`config.mk`:
```
export PLATFORM = asap7
export DESIGN_NAME = seq_multiplier_8bit
export DESIGN_NICKNAME = d
export VERILOG_FILES = /design/src/rtl/coal_arith_pkg.sv /design/src/rtl/seq_multiplier_8bit.sv
export SDC_FILE = /design/constraint.sdc
export NUM_CORES = 1
export LEC_CHECK = 0
export ABC_AREA = 1
export BUFFER_PORTS_ARGS = -buffer_cell BUFx2_ASAP7_75t_R
export CAP_MARGIN = 5
export CORE_ASPECT_RATIO = 0.5
export CORE_MARGIN = 1
export CORE_UTILIZATION = 61
export CORNER = BC
export DETAILED_ROUTE_END_ITERATION = 10
export PLACE_DENSITY = 0.82
export RECOVER_POWER = 25
export SYNTH_ARGS = -nofsm -noshare
export SYNTH_HDL_FRONTEND = slang
export SYNTH_SLANG_ARGS = --single-unit
```
`constraint.sdc`:
```
# times in ps, capacitances in fF
create_clock -name clk -period 250 [get_ports clk]
set_input_delay 12.5 -clock clk [delete_from_list [all_inputs] [get_ports clk]]
set_output_delay 12.5 -clock clk [all_outputs]
set_load 2 [all_outputs]
```
`src/rtl/coal_arith_pkg.sv`:
```
// rtl/coal_arith_pkg.sv - shared state encodings and widths for the lab arithmetic unit
package coal_arith_pkg;

  localparam int ARITH_WIDTH = 8;

  localparam logic [1:0] ST_IDLE = 2'd0;
  localparam logic [1:0] ST_BUSY = 2'd1;
  localparam logic [1:0] ST_DONE = 2'd2;

  // Shared by the multiplier and divider so one controller can drive both
  typedef enum logic [1:0] {
    ARITH_IDLE = ST_IDLE,
    ARITH_BUSY = ST_BUSY,
    ARITH_DONE = ST_DONE
  } arith_state_t;

endpackage

```
`src/rtl/seq_multiplier_8bit.sv`:
```
// rtl/seq_multiplier_8bit.sv - shift-add multiplier, one partial product per clock
// Optional two's-complement operands when SEQ_MUL_SIGNED_EN is defined.
module seq_multiplier_8bit
  import coal_arith_pkg::*;
#(
  parameter int WIDTH = ARITH_WIDTH
) (
  input  logic                 clk,
  input  logic                 rst_n,
  input  logic                 start,
  input  logic [WIDTH-1:0]     multiplicand,
  input  logic [WIDTH-1:0]     multiplier,
  output logic [2*WIDTH-1:0]   product,
  output logic                 ready
);

  localparam int PW = 2 * WIDTH;
  localparam int CW = $clog2(WIDTH);
  localparam logic [CW-1:0] CNT_LAST = CW'(WIDTH - 1);

  arith_state_t      state_q, state_d;
  logic [PW-1:0]     acc_q, acc_d;
  logic [PW-1:0]     a_q, a_d;
  logic [WIDTH-1:0]  b_q, b_d;
  logic [CW-1:0]     cnt_q, cnt_d;
  logic [PW-1:0]     product_q, product_d;
  logic              ready_q, ready_d;
  logic [PW-1:0]     acc_step;
  logic [PW-1:0]     final_val;
  logic [WIDTH-1:0]  a_in, b_in;

`ifdef SEQ_MUL_SIGNED_EN
  logic sign_q, sign_d;

  // Magnitudes fit in WIDTH bits even for the most negative value (2^(WIDTH-1))
  always_comb begin
    a_in   = multiplicand[WIDTH-1] ? -multiplicand : multiplicand;
    b_in   = multiplier[WIDTH-1]   ? -multiplier   : multiplier;
    sign_d = sign_q;
    if (state_q != ARITH_BUSY && start) begin
      sign_d = multiplicand[WIDTH-1] ^ multiplier[WIDTH-1];
    end
    final_val = sign_q ? -acc_step : acc_step;
  end

  always_ff @(posedge clk or negedge rst_n) begin
    if (!rst_n) begin
      sign_q <= 1'b0;
    end else begin
      sign_q <= sign_d;
    end
  end
`else
  always_comb begin
    a_in      = multiplicand;
    b_in      = multiplier;
    final_val = acc_step;
  end
`endif

  always_comb begin
    acc_step  = b_q[0] ? (acc_q + a_q) : acc_q;
    state_d   = state_q;
    acc_d     = acc_q;
    a_d       = a_q;
    b_d       = b_q;
    cnt_d     = cnt_q;
    product_d = product_q;
    ready_d   = ready_q;
    unique case (state_q)
      ARITH_BUSY: begin
        acc_d = acc_step;
        a_d   = a_q << 1;
        b_d   = b_q >> 1;
        cnt_d = cnt_q + 1'b1;
        if (cnt_q == CNT_LAST) begin
          product_d = final_val;
          state_d   = ARITH_DONE;
          ready_d   = 1'b1;
        end
      end
      default: begin
        if (start) begin
          a_d     = {{WIDTH{1'b0}}, a_in};
          b_d     = b_in;
          acc_d   = '0;
          cnt_d   = '0;
          state_d = ARITH_BUSY;
          ready_d = 1'b0;
        end
      end
    endcase
  end

  always_ff @(posedge clk or negedge rst_n) begin
    if (!rst_n) begin
      state_q   <= ARITH_IDLE;
      acc_q     <= '0;
      a_q       <= '0;
      b_q       <= '0;
      cnt_q     <= '0;
      product_q <= '0;
      ready_q   <= 1'b1;
    end else begin
      state_q   <= state_d;
      acc_q     <= acc_d;
      a_q       <= a_d;
      b_q       <= b_d;
      cnt_q     <= cnt_d;
      product_q <= product_d;
      ready_q   <= ready_d;
    end
  end

  assign product = product_q;
  assign ready   = ready_q;

endmodule

```
---- Yosys cells after proc, flatten, opt, wreduce, memory -nomap -nowiden ----
Cells that the tools add are included.
Widths: inputs -> output; s select.
storage, ports and cells
  register bits after elaboration ......... 62
  input bits .............................. 19
  word-level logic and storage cells ...... 30
operators by class
  add/subtract/negate cells ............... 2
  equal/unequal tests ..................... 3
  muxes and demuxes ....................... 15
  reduce and logical (&&, ||, !) cells .... 3
operator list
  kind                 number
  $mux 16              5
  $add 16x16->16       1
  $mux 8               2
  $mux 2               3
  $mux 3               2
  $reduce_and 2->1     2
  $add 3x1->3 const B  1
  $eq 3x3->1 const B   1
  $mux 1               3
  $eq 2x1->1 const B   1
  $ne 2x2->1 const B   1
  $reduce_bool 2->1    1

---- Logic depth before layout (Yosys ltp) ----
Gate-level depths: netlist (run 1).
  word-level depth ........................ 3
  gate-level depth with buffers ........... 11
  mapped depth without buffers ............ 11

---- Least setup slack after synthesis (run 1) ----
No wires, ideal clock.
  path type ............................... register -> register
  from .................................... reg a_q[1]
  to ...................................... reg acc_q[10]
  setup time .............................. 15.5 ps
  arrival time ............................ 205.9 ps
  required time ........................... 234.5 ps
  setup slack ............................. 28.7 ps
  cell stages (with the launch flop) ...... 11
  clock period less this slack ............ 221.3 ps
  cell sequence ........................... DFFASRHQNx1 -> INVx1 -> FAx1 -> INVx1 -> NAND2x2 -> NOR2x1 -> OAI21x1 -> OAI21x1 -> XOR2x2 -> AOI21x1 -> OAI21x1
between the ends
  cells in the longest elaborated chain, start to end .. 3
ends and longest elaborated chain
  element                   RTL line                    source
  start: declaration        seq_multiplier_8bit.sv:23   logic [PW-1:0] a_q, a_d;
  start signal: assignment  seq_multiplier_8bit.sv:99   a_q <= '0;
  start signal: assignment  seq_multiplier_8bit.sv:107  a_q <= a_d;
  $add 16x16->16            seq_multiplier_8bit.sv:62   acc_step = b_q[0] ? (acc_q + a_q) : acc_q;
  $mux 16                   seq_multiplier_8bit.sv:62
  $mux 16                   seq_multiplier_8bit.sv:70   unique case (state_q)
  end signal: assignment    seq_multiplier_8bit.sv:98   acc_q <= '0;
  end signal: assignment    seq_multiplier_8bit.sv:106  acc_q <= acc_d;
  end: declaration          seq_multiplier_8bit.sv:22   logic [PW-1:0] acc_q, acc_d;
Every way passes these cells.
A chain may end at the register's enable or synchronous reset.

---- Worst setup path after layout (run 1) ----
  from .................................... reg acc_q[1]
  to ...................................... reg acc_q[10]
between the ends
  cells in the longest elaborated chain, start to end .. 3
ends and longest elaborated chain
  element         RTL line
  $add 16x16->16  seq_multiplier_8bit.sv:62
  $mux 16         seq_multiplier_8bit.sv:62
  $mux 16         seq_multiplier_8bit.sv:70
Every way passes these cells.

==> flow_summary_export.csv, run 1 <==
group,metric,value,unit
outcome,outcome,"completed",
clocking,cts_resized,0,
yosys,syn-cell-area,64.2,um^2
yosys,synth.top_cell.area_share,36.6,%
sta,relSlewSlack,57.1,%
die,rows,26,
route,wl_per_cell,1.75,um
placed_design,hpwl,863,um
pwr,p_per_area,31800,mW/mm^2
yosys,synth_compound_area_share,24.5,%
yosys,synthTopCellsByCount,"INVx1 (72), NOR2x1 (68), DFFASRHQNx1 (62)",
sta,skew,3.59,ps
sta,worstMarginPinSlew,137,ps
die,start_util,63.2,%
pwr,leakage,37.1,nW
worst_setup_path,crit_type,"flip-flop to flip-flop",
global_route,grt_pass1_wl,1940,um
hold_path,worstHoldPathCells,4,
route,vias_per_cell,6.80,
sta,period_share,94.9,%
clocking,tritoncts,"done",
yosys,yosysUniqueCellTypes,34,
hold_path,worstHoldStart,"multiplicand[4]",
yosys,synth.most_common_cell,"INVx1",
clocking,cts-root-buf,"BUFx4",
worst_setup_path,ff2ff_path_depth,10,
worst_setup_path,regToRegSetupSlack,13,ps
yosys,synth_comb_area_leader,"compound AO/OA/AOI/OAI gates",
finish,areaGrowthSynthToFinish,15.1,%
worst_setup_path,rr_endpoint,"acc_q[10]$_DFFE_PN0P_",
route,vias,4532,
yosys,async_flop_share,100,%
placed_design,place_congestion,0.589,
die,die_w,16.5,um
finish,layout.nets,629,
finish,antennaDiodeCount,0,
global_route,track_usage,9.89,%
route,drtIter0Drc,84,
yosys,yosys_warnings,1,
finish,fill_cells,540,
worst_setup_path,cp.arrival,269,ps
die,ios,36,
yosys,yosys.area.top_type,"DFFASRHQNx1",
placed_design,portBuffers,35,
worst_setup_path,required,282,ps
yosys,syn_avg_cell_area,0.135,um^2
yosys,synth_cells,477,
sta,max_freq,4210,MHz
clocking,clock-sinks,62,
yosys,synth_xor_area_share,9.15,%
global_route,grt_max_degree,29,
worst_setup_path,worstReg2RegStart,"acc_q[1]$_DFFE_PN0P_",
clocking,numCtsBuffers,9,
clocking,path_clk_slew,17,ps
yosys,synthSimpleGateAreaFrac,19.5,%
worst_setup_path,cp-end-kind,"flip-flop",
yosys,ys_seq_elements,62,
global_route,grt.overflow.total,0,
die,die_area,153,um^2
clocking,clk-insertion-delay-late,47,ps
route,drc,0,
finish,drive_above_1_share,26.2,%
sta,setup_viol_count_final,0,
worst_setup_path,start_kind,"flip-flop",
global_route,grt_pass1_vias,4147,
finish,final_util,72.8,%
pwr,peakVddDrop,7.53,mV
sta,hold_viol,0,
die,core,102,um^2
sta,tns,0,ps
flow_run,maxCapViolCount,0,
route,routed_wl,1170,um
sta,slew_viol_final,0,
yosys,ys_seq_area_share,36.6,%
route,drtPass1Iterations,4,
clocking,htreeDepth,3,
hold_path,whs_endpoint,"a_q[4]$_DFFE_PN0P_",
route,drtAntennaViolNets,0,
hold_path,hold_class,"primary input to flip-flop",
clocking,clk_path_buf_depth,2,
die,fp.dieH,9.26,um
yosys,synthTopCellsByArea,"DFFASRHQNx1 (37%), NOR2x1 (9.3%), OAI21x1 (7.1%)",
sta,finalCriticalPeriod,237,ps
worst_setup_path,critPathMaxFanout,4,
yosys,synth-adder-area-share,0.522,%
sta,rsz0062_at_grt,"no",
yosys,ys.flop_type,"DFFASRHQNx1",
cell type report:
| type | count | area [um^2] | area share, % |
|---|---|---|---|
| inverter | 75 | 3.32 | 4.50 |
| timing repair buffer | 88 | 6.60 | 8.93 |
| multi-input combinational | 311 | 34.4 | 46.6 |
| clock buffer | 12 | 1.50 | 2.03 |
| clock inverter | 4 | 0.335 | 0.454 |
| tap | 52 | 1.52 | 2.05 |
| sequential | 62 | 23.5 | 31.8 |
| tie | 62 | 2.71 | 3.67 |
how the worst max path moves through the flow:
stage,slack [ps],to,startpoint,depth (start not counted)
final,13,acc_q[10]$_DFFE_PN0P_,acc_q[1]$_DFFE_PN0P_,10
after detailed placement,18,acc_q[10]$_DFFE_PN0P_,acc_q[1]$_DFFE_PN0P_,10
after CTS,13,acc_q[10]$_DFFE_PN0P_,acc_q[1]$_DFFE_PN0P_,10
after floorplan,29,acc_q[10]$_DFFE_PN0P_,a_q[1]$_DFFE_PN0P_,10
after global routing,5,acc_q[10]$_DFFE_PN0P_,acc_q[1]$_DFFE_PN0P_,10
after global placement,21,acc_q[10]$_DFFE_PN0P_,acc_q[1]$_DFFE_PN0P_,10
cell usage in the layout (no fill, tap or decap), types with 6 or more instances in the layout:
cell type     n
BUFx2        79
INVx1        72
NOR2x1       68
DFFASRHQNx1  62
TIEHIx1      62
NAND2x1      41
OAI21x1      39
AOI21x1      33
AO21x1       27
AO32x1       23
XOR2x2       18
XNOR2x2      11
OAI22x1       9
BUFx4         9
OR2x2         8
BUFx3         8
XOR2x1        6
worst max-delay path, stage by stage, from the launching register on:
cell and delay (ps):
DFFASRHQNx1 51, INVx1 21, FAx1 21, INVx1 21
NAND2x2 18, NOR2x1 11, OAI21x1 19, OAI21x1 12
XOR2x2 26, AOI21x1 10, OAI21x1 11
where the power goes:
part	leakage [nW]	internal, mW	switching, mW
Combinational	29.0	0.591	0.750
Clock	1.46	0.158	0.147
Sequential	6.66	0.520	0.185
Total	37.1	1.27	1.08
through the flow:
step / cells / worst slack (ps) / total power, mW / hold slack [ps] / cell area [um^2]
2_1_floorplan: 538 / 28.7 / 1.93 / -13.3 / 66.9
3_3_place_gp: 607 / 20.9 / 2.02 / 27.2 / 69.0
3_5_place_dp: 607 / 18.4 / 2.03 / 27.5 / 69.0
4_1_cts: 661 / 13.4 / 2.35 / 0.0726 / 73.6
5_1_grt: 666 / 5.22 / 2.43 / 0.239 / 73.9
6_report: 666 / 12.7 / 2.35 / 2.06 / 73.9
state kept, by name, summed over array words and instances (netlist names):
name	cells
a_q	16
acc_q	16
b_q	8
cnt_q	3
product	16
ready	1
state_q	2
cell families (layout without fill, tap and decap cells):
group / after synthesis / after routing
AOI/OAI and AO/OA: 139 / 139
xor gates and xnor gates: 36 / 36
adders and majority gates: 2 / 2
buffers and inverters: 103 / 179
DFF: 62 / 62
other: 1 / 62
and+or+nand+nor: 134 / 134
per-layer routing:
metal	vias up	global-route usage [%]	wire, um
M1	1726	-	-
M4	30	3.58	147
M6	0	0	0
M2	2452	24.0	437
M7	-	0	0
M3	324	19.1	562
M5	0	1.72	19
what timing repair did:
item                                    in CTS  in global routing
hold buffers                                38                  5
setup buffers                                0                  0
endpoints found under the setup margin       0                  0
hold endpoints to repair                    50                  5
Note: power is estimated with default switching activity, not from simulation.
==> run 2: changes to the inputs <==
Settings changed: CELL_PAD_IN_SITES_DETAIL_PLACEMENT set to 0, CELL_PAD_IN_SITES_GLOBAL_PLACEMENT set to 2, CORE_UTILIZATION 61 to 41.
==> run 2 against run 1 <==
Against the previous run: routed wire length increased by 4.0%; sequential cell count stayed put; die area increased by 40%; core utilization decreased by 24 points; non-clock buffer count is 3 higher; total power shrank 0.33%; fmax is 0.26% higher.
==> flow_summary_export.csv, run 2 (synthesized netlist as in run 1, its figures left out) <==
group,metric,value,unit
placed_design,place_congestion,0.571,
sta,relSlewSlack,62.3,%
sta,period_share,94.7,%
die,die_area,214,um^2
placed_design,dpl-instance-area,69.5,um^2
route,drtAntennaViolNets,0,
clocking,path_clk_slew,18,ps
pwr,peakVddDrop,5.71,mV
finish,fill_cells,834,
pwr,switching_power,1.09,mW
global_route,grtUsagem3,13.8,%
placed_design,hpwl,900,um
hold_path,hold_class,"primary input to asynchronous set/reset pin",
worst_setup_path,crit_type,"flip-flop to flip-flop",
die,fp.dieH,10.9,um
outcome,outcome,"completed",
worst_setup_path,cp.arrival,269,ps
global_route,m2_usage,17.7,%
global_route,grt-busiest-layer,"M2",
global_route,grt.overflow.total,0,
pwr,pwr-share-seq,29.7,%
finish,regArea,23.5,um^2
pwr,p_per_area,31500,mW/mm^2
sta,timing.hold.ws,5.30,ps
global_route,grt_pass1_vias,4066,
pwr,p_sw_share,46.6,%
worst_setup_path,start_kind,"flip-flop",
global_route,grt_max_degree,31,
sta,tns,0,ps
worst_setup_path,crit_top_cell,"OAI21x1",
route,drtPass1Iterations,4,
finish,final_common_cell,"BUFx2",
pwr,clkPwrFrac,12.4,%
clocking,numCtsBuffers,9,
finish,design_area,74.3,um^2
route,wl_per_cell,1.78,um
clocking,clock-sinks,62,
global_route,use_m4,2.23,%
worst_setup_path,cp_slowest_cell,"DFFASRHQNx1",
clocking,cts_hold_buf,45,
clocking,htreeDepth,3,
die,ios,36,
placed_design,portBuffers,35,
finish,antennaDiodeCount,0,
finish,final_cell_mix,"BUFx2 (81), INVx1 (72), NOR2x1 (68)",
sta,max_freq,4220,MHz
pwr,power,2.34,mW
flow_run,maxCapViolCount,0,
worst_setup_path,crit_family,"flip-flops",
die,core,153,um^2
worst_setup_path,cp-end-kind,"flip-flop",
global_route,grt_pass1_wl,2000,um
finish,areaGrowthSynthToFinish,15.8,%
route,drtIter0Drc,72,
route,routed_wl,1210,um
clocking,cts_setup_buffers,0,
route,vias,4441,
sta,skew,3.73,ps
pwr,p_comb_share,57.9,%
placed_design,dp.cells,620,
sta,finalCriticalPeriod,237,ps
die,rows,32,
clocking,clk-insertion-delay-late,48,ps
die,start_util,42.1,%
worst_setup_path,cp_num_buf_inv,2,
clocking,clk_path_buf_depth,2,
sta,rsz0062_at_grt,"no",
finish,drive_above_1_share,26.6,%
worst_setup_path,required,282,ps
clocking,cts_resized,0,
route,drc,0,
finish,multiInputGateArea,34.4,um^2
global_route,track_usage,7.20,%
route,vias_per_cell,6.52,
sta,slew_viol_final,0,
pwr,leakage,37.2,nW
sta,worstMarginPinSlew,121,ps
worst_setup_path,slowest_delay,51,ps
clocking,tritoncts,"done",
sta,hold_viol,0,
finish,final_cells,681,
sta,setup_viol_count_final,0,
worst_setup_path,critPathMaxFanout,4,
pwr,internal_power,1.25,mW
finish,layout.nets,632,
die,die_w,19.7,um
worst_setup_path,cp_cell_sequence,"INVx1, FAx1, INVx1, NAND2x2, NOR2x1, OAI21x1, OAI21x1, XOR2x2, AOI21x1, OAI21x1",
clocking,cts-root-buf,"BUFx4",
## run 2: cell types whose count changed in the layout (fill, tap and decap cells not counted)
cell   delta
BUFx8     -2
BUFx2     +2
BUFx3     +1
INVx5     +1
INVx4     +1
## run 2: power groups by stage
stage / registers [mW] / clock network, mW / logic [mW]
final: 0.696 / 0.290 / 1.36
after global routing: 0.709 / 0.306 / 1.42
after CTS: 0.698 / 0.294 / 1.36
after detailed placement: 0.708 / 0 / 1.32
after global placement: 0.707 / 0 / 1.32
after floorplan: 0.642 / 0 / 1.29
## run 2: layer usage
layer	wire (um)	share of wire, %
M5	21	1.7
M7	0	0
M4	86	7.1
M2	533	44
M6	0	0
M3	571	47
## run 2: stage by stage
stage          util (%)  setup slack (ps)
6_report           48.7              13.3
2_1_floorplan         -              28.7
3_5_place_dp       45.5              18.4
5_1_grt            48.7              4.14
3_3_place_gp       45.5              21.6
4_1_cts            48.8              13.6
## run 2: layout make-up
type	count	share of cell area (%)
multi-input combinational	311	46.3
sequential	62	31.6
timing repair buffer	91	9.20
inverter	75	4.47
tie	62	3.65
tap	64	2.51
clock buffer	10	1.55
clock inverter	6	0.706
## run 2: path summary, 6_finish.rpt
kind | from | to | slack, ps | depth (start not counted)
max | acc_q[1]$_DFFE_PN0P_ | acc_q[10]$_DFFE_PN0P_ | 13 | 10
min reg2reg | a_q[15]$_DFFE_PN0P_ | a_q[15]$_DFFE_PN0P_ | 40 | 1
min | rst_n | a_q[10]$_DFFE_PN0P_ | 5 | 4
max reg2reg | acc_q[1]$_DFFE_PN0P_ | acc_q[10]$_DFFE_PN0P_ | 13 | 10
min in group clk | start | state_q[1]$_DFFE_PN0P_ | 8 | 5
max in group asynchronous | rst_n | product[10]$_DFFE_PN0P_ | 172 | 5
## run 2: worst min-delay path: cells and delay by family
family                 cells  cell delay (ps)
buffers and inverters      4               57
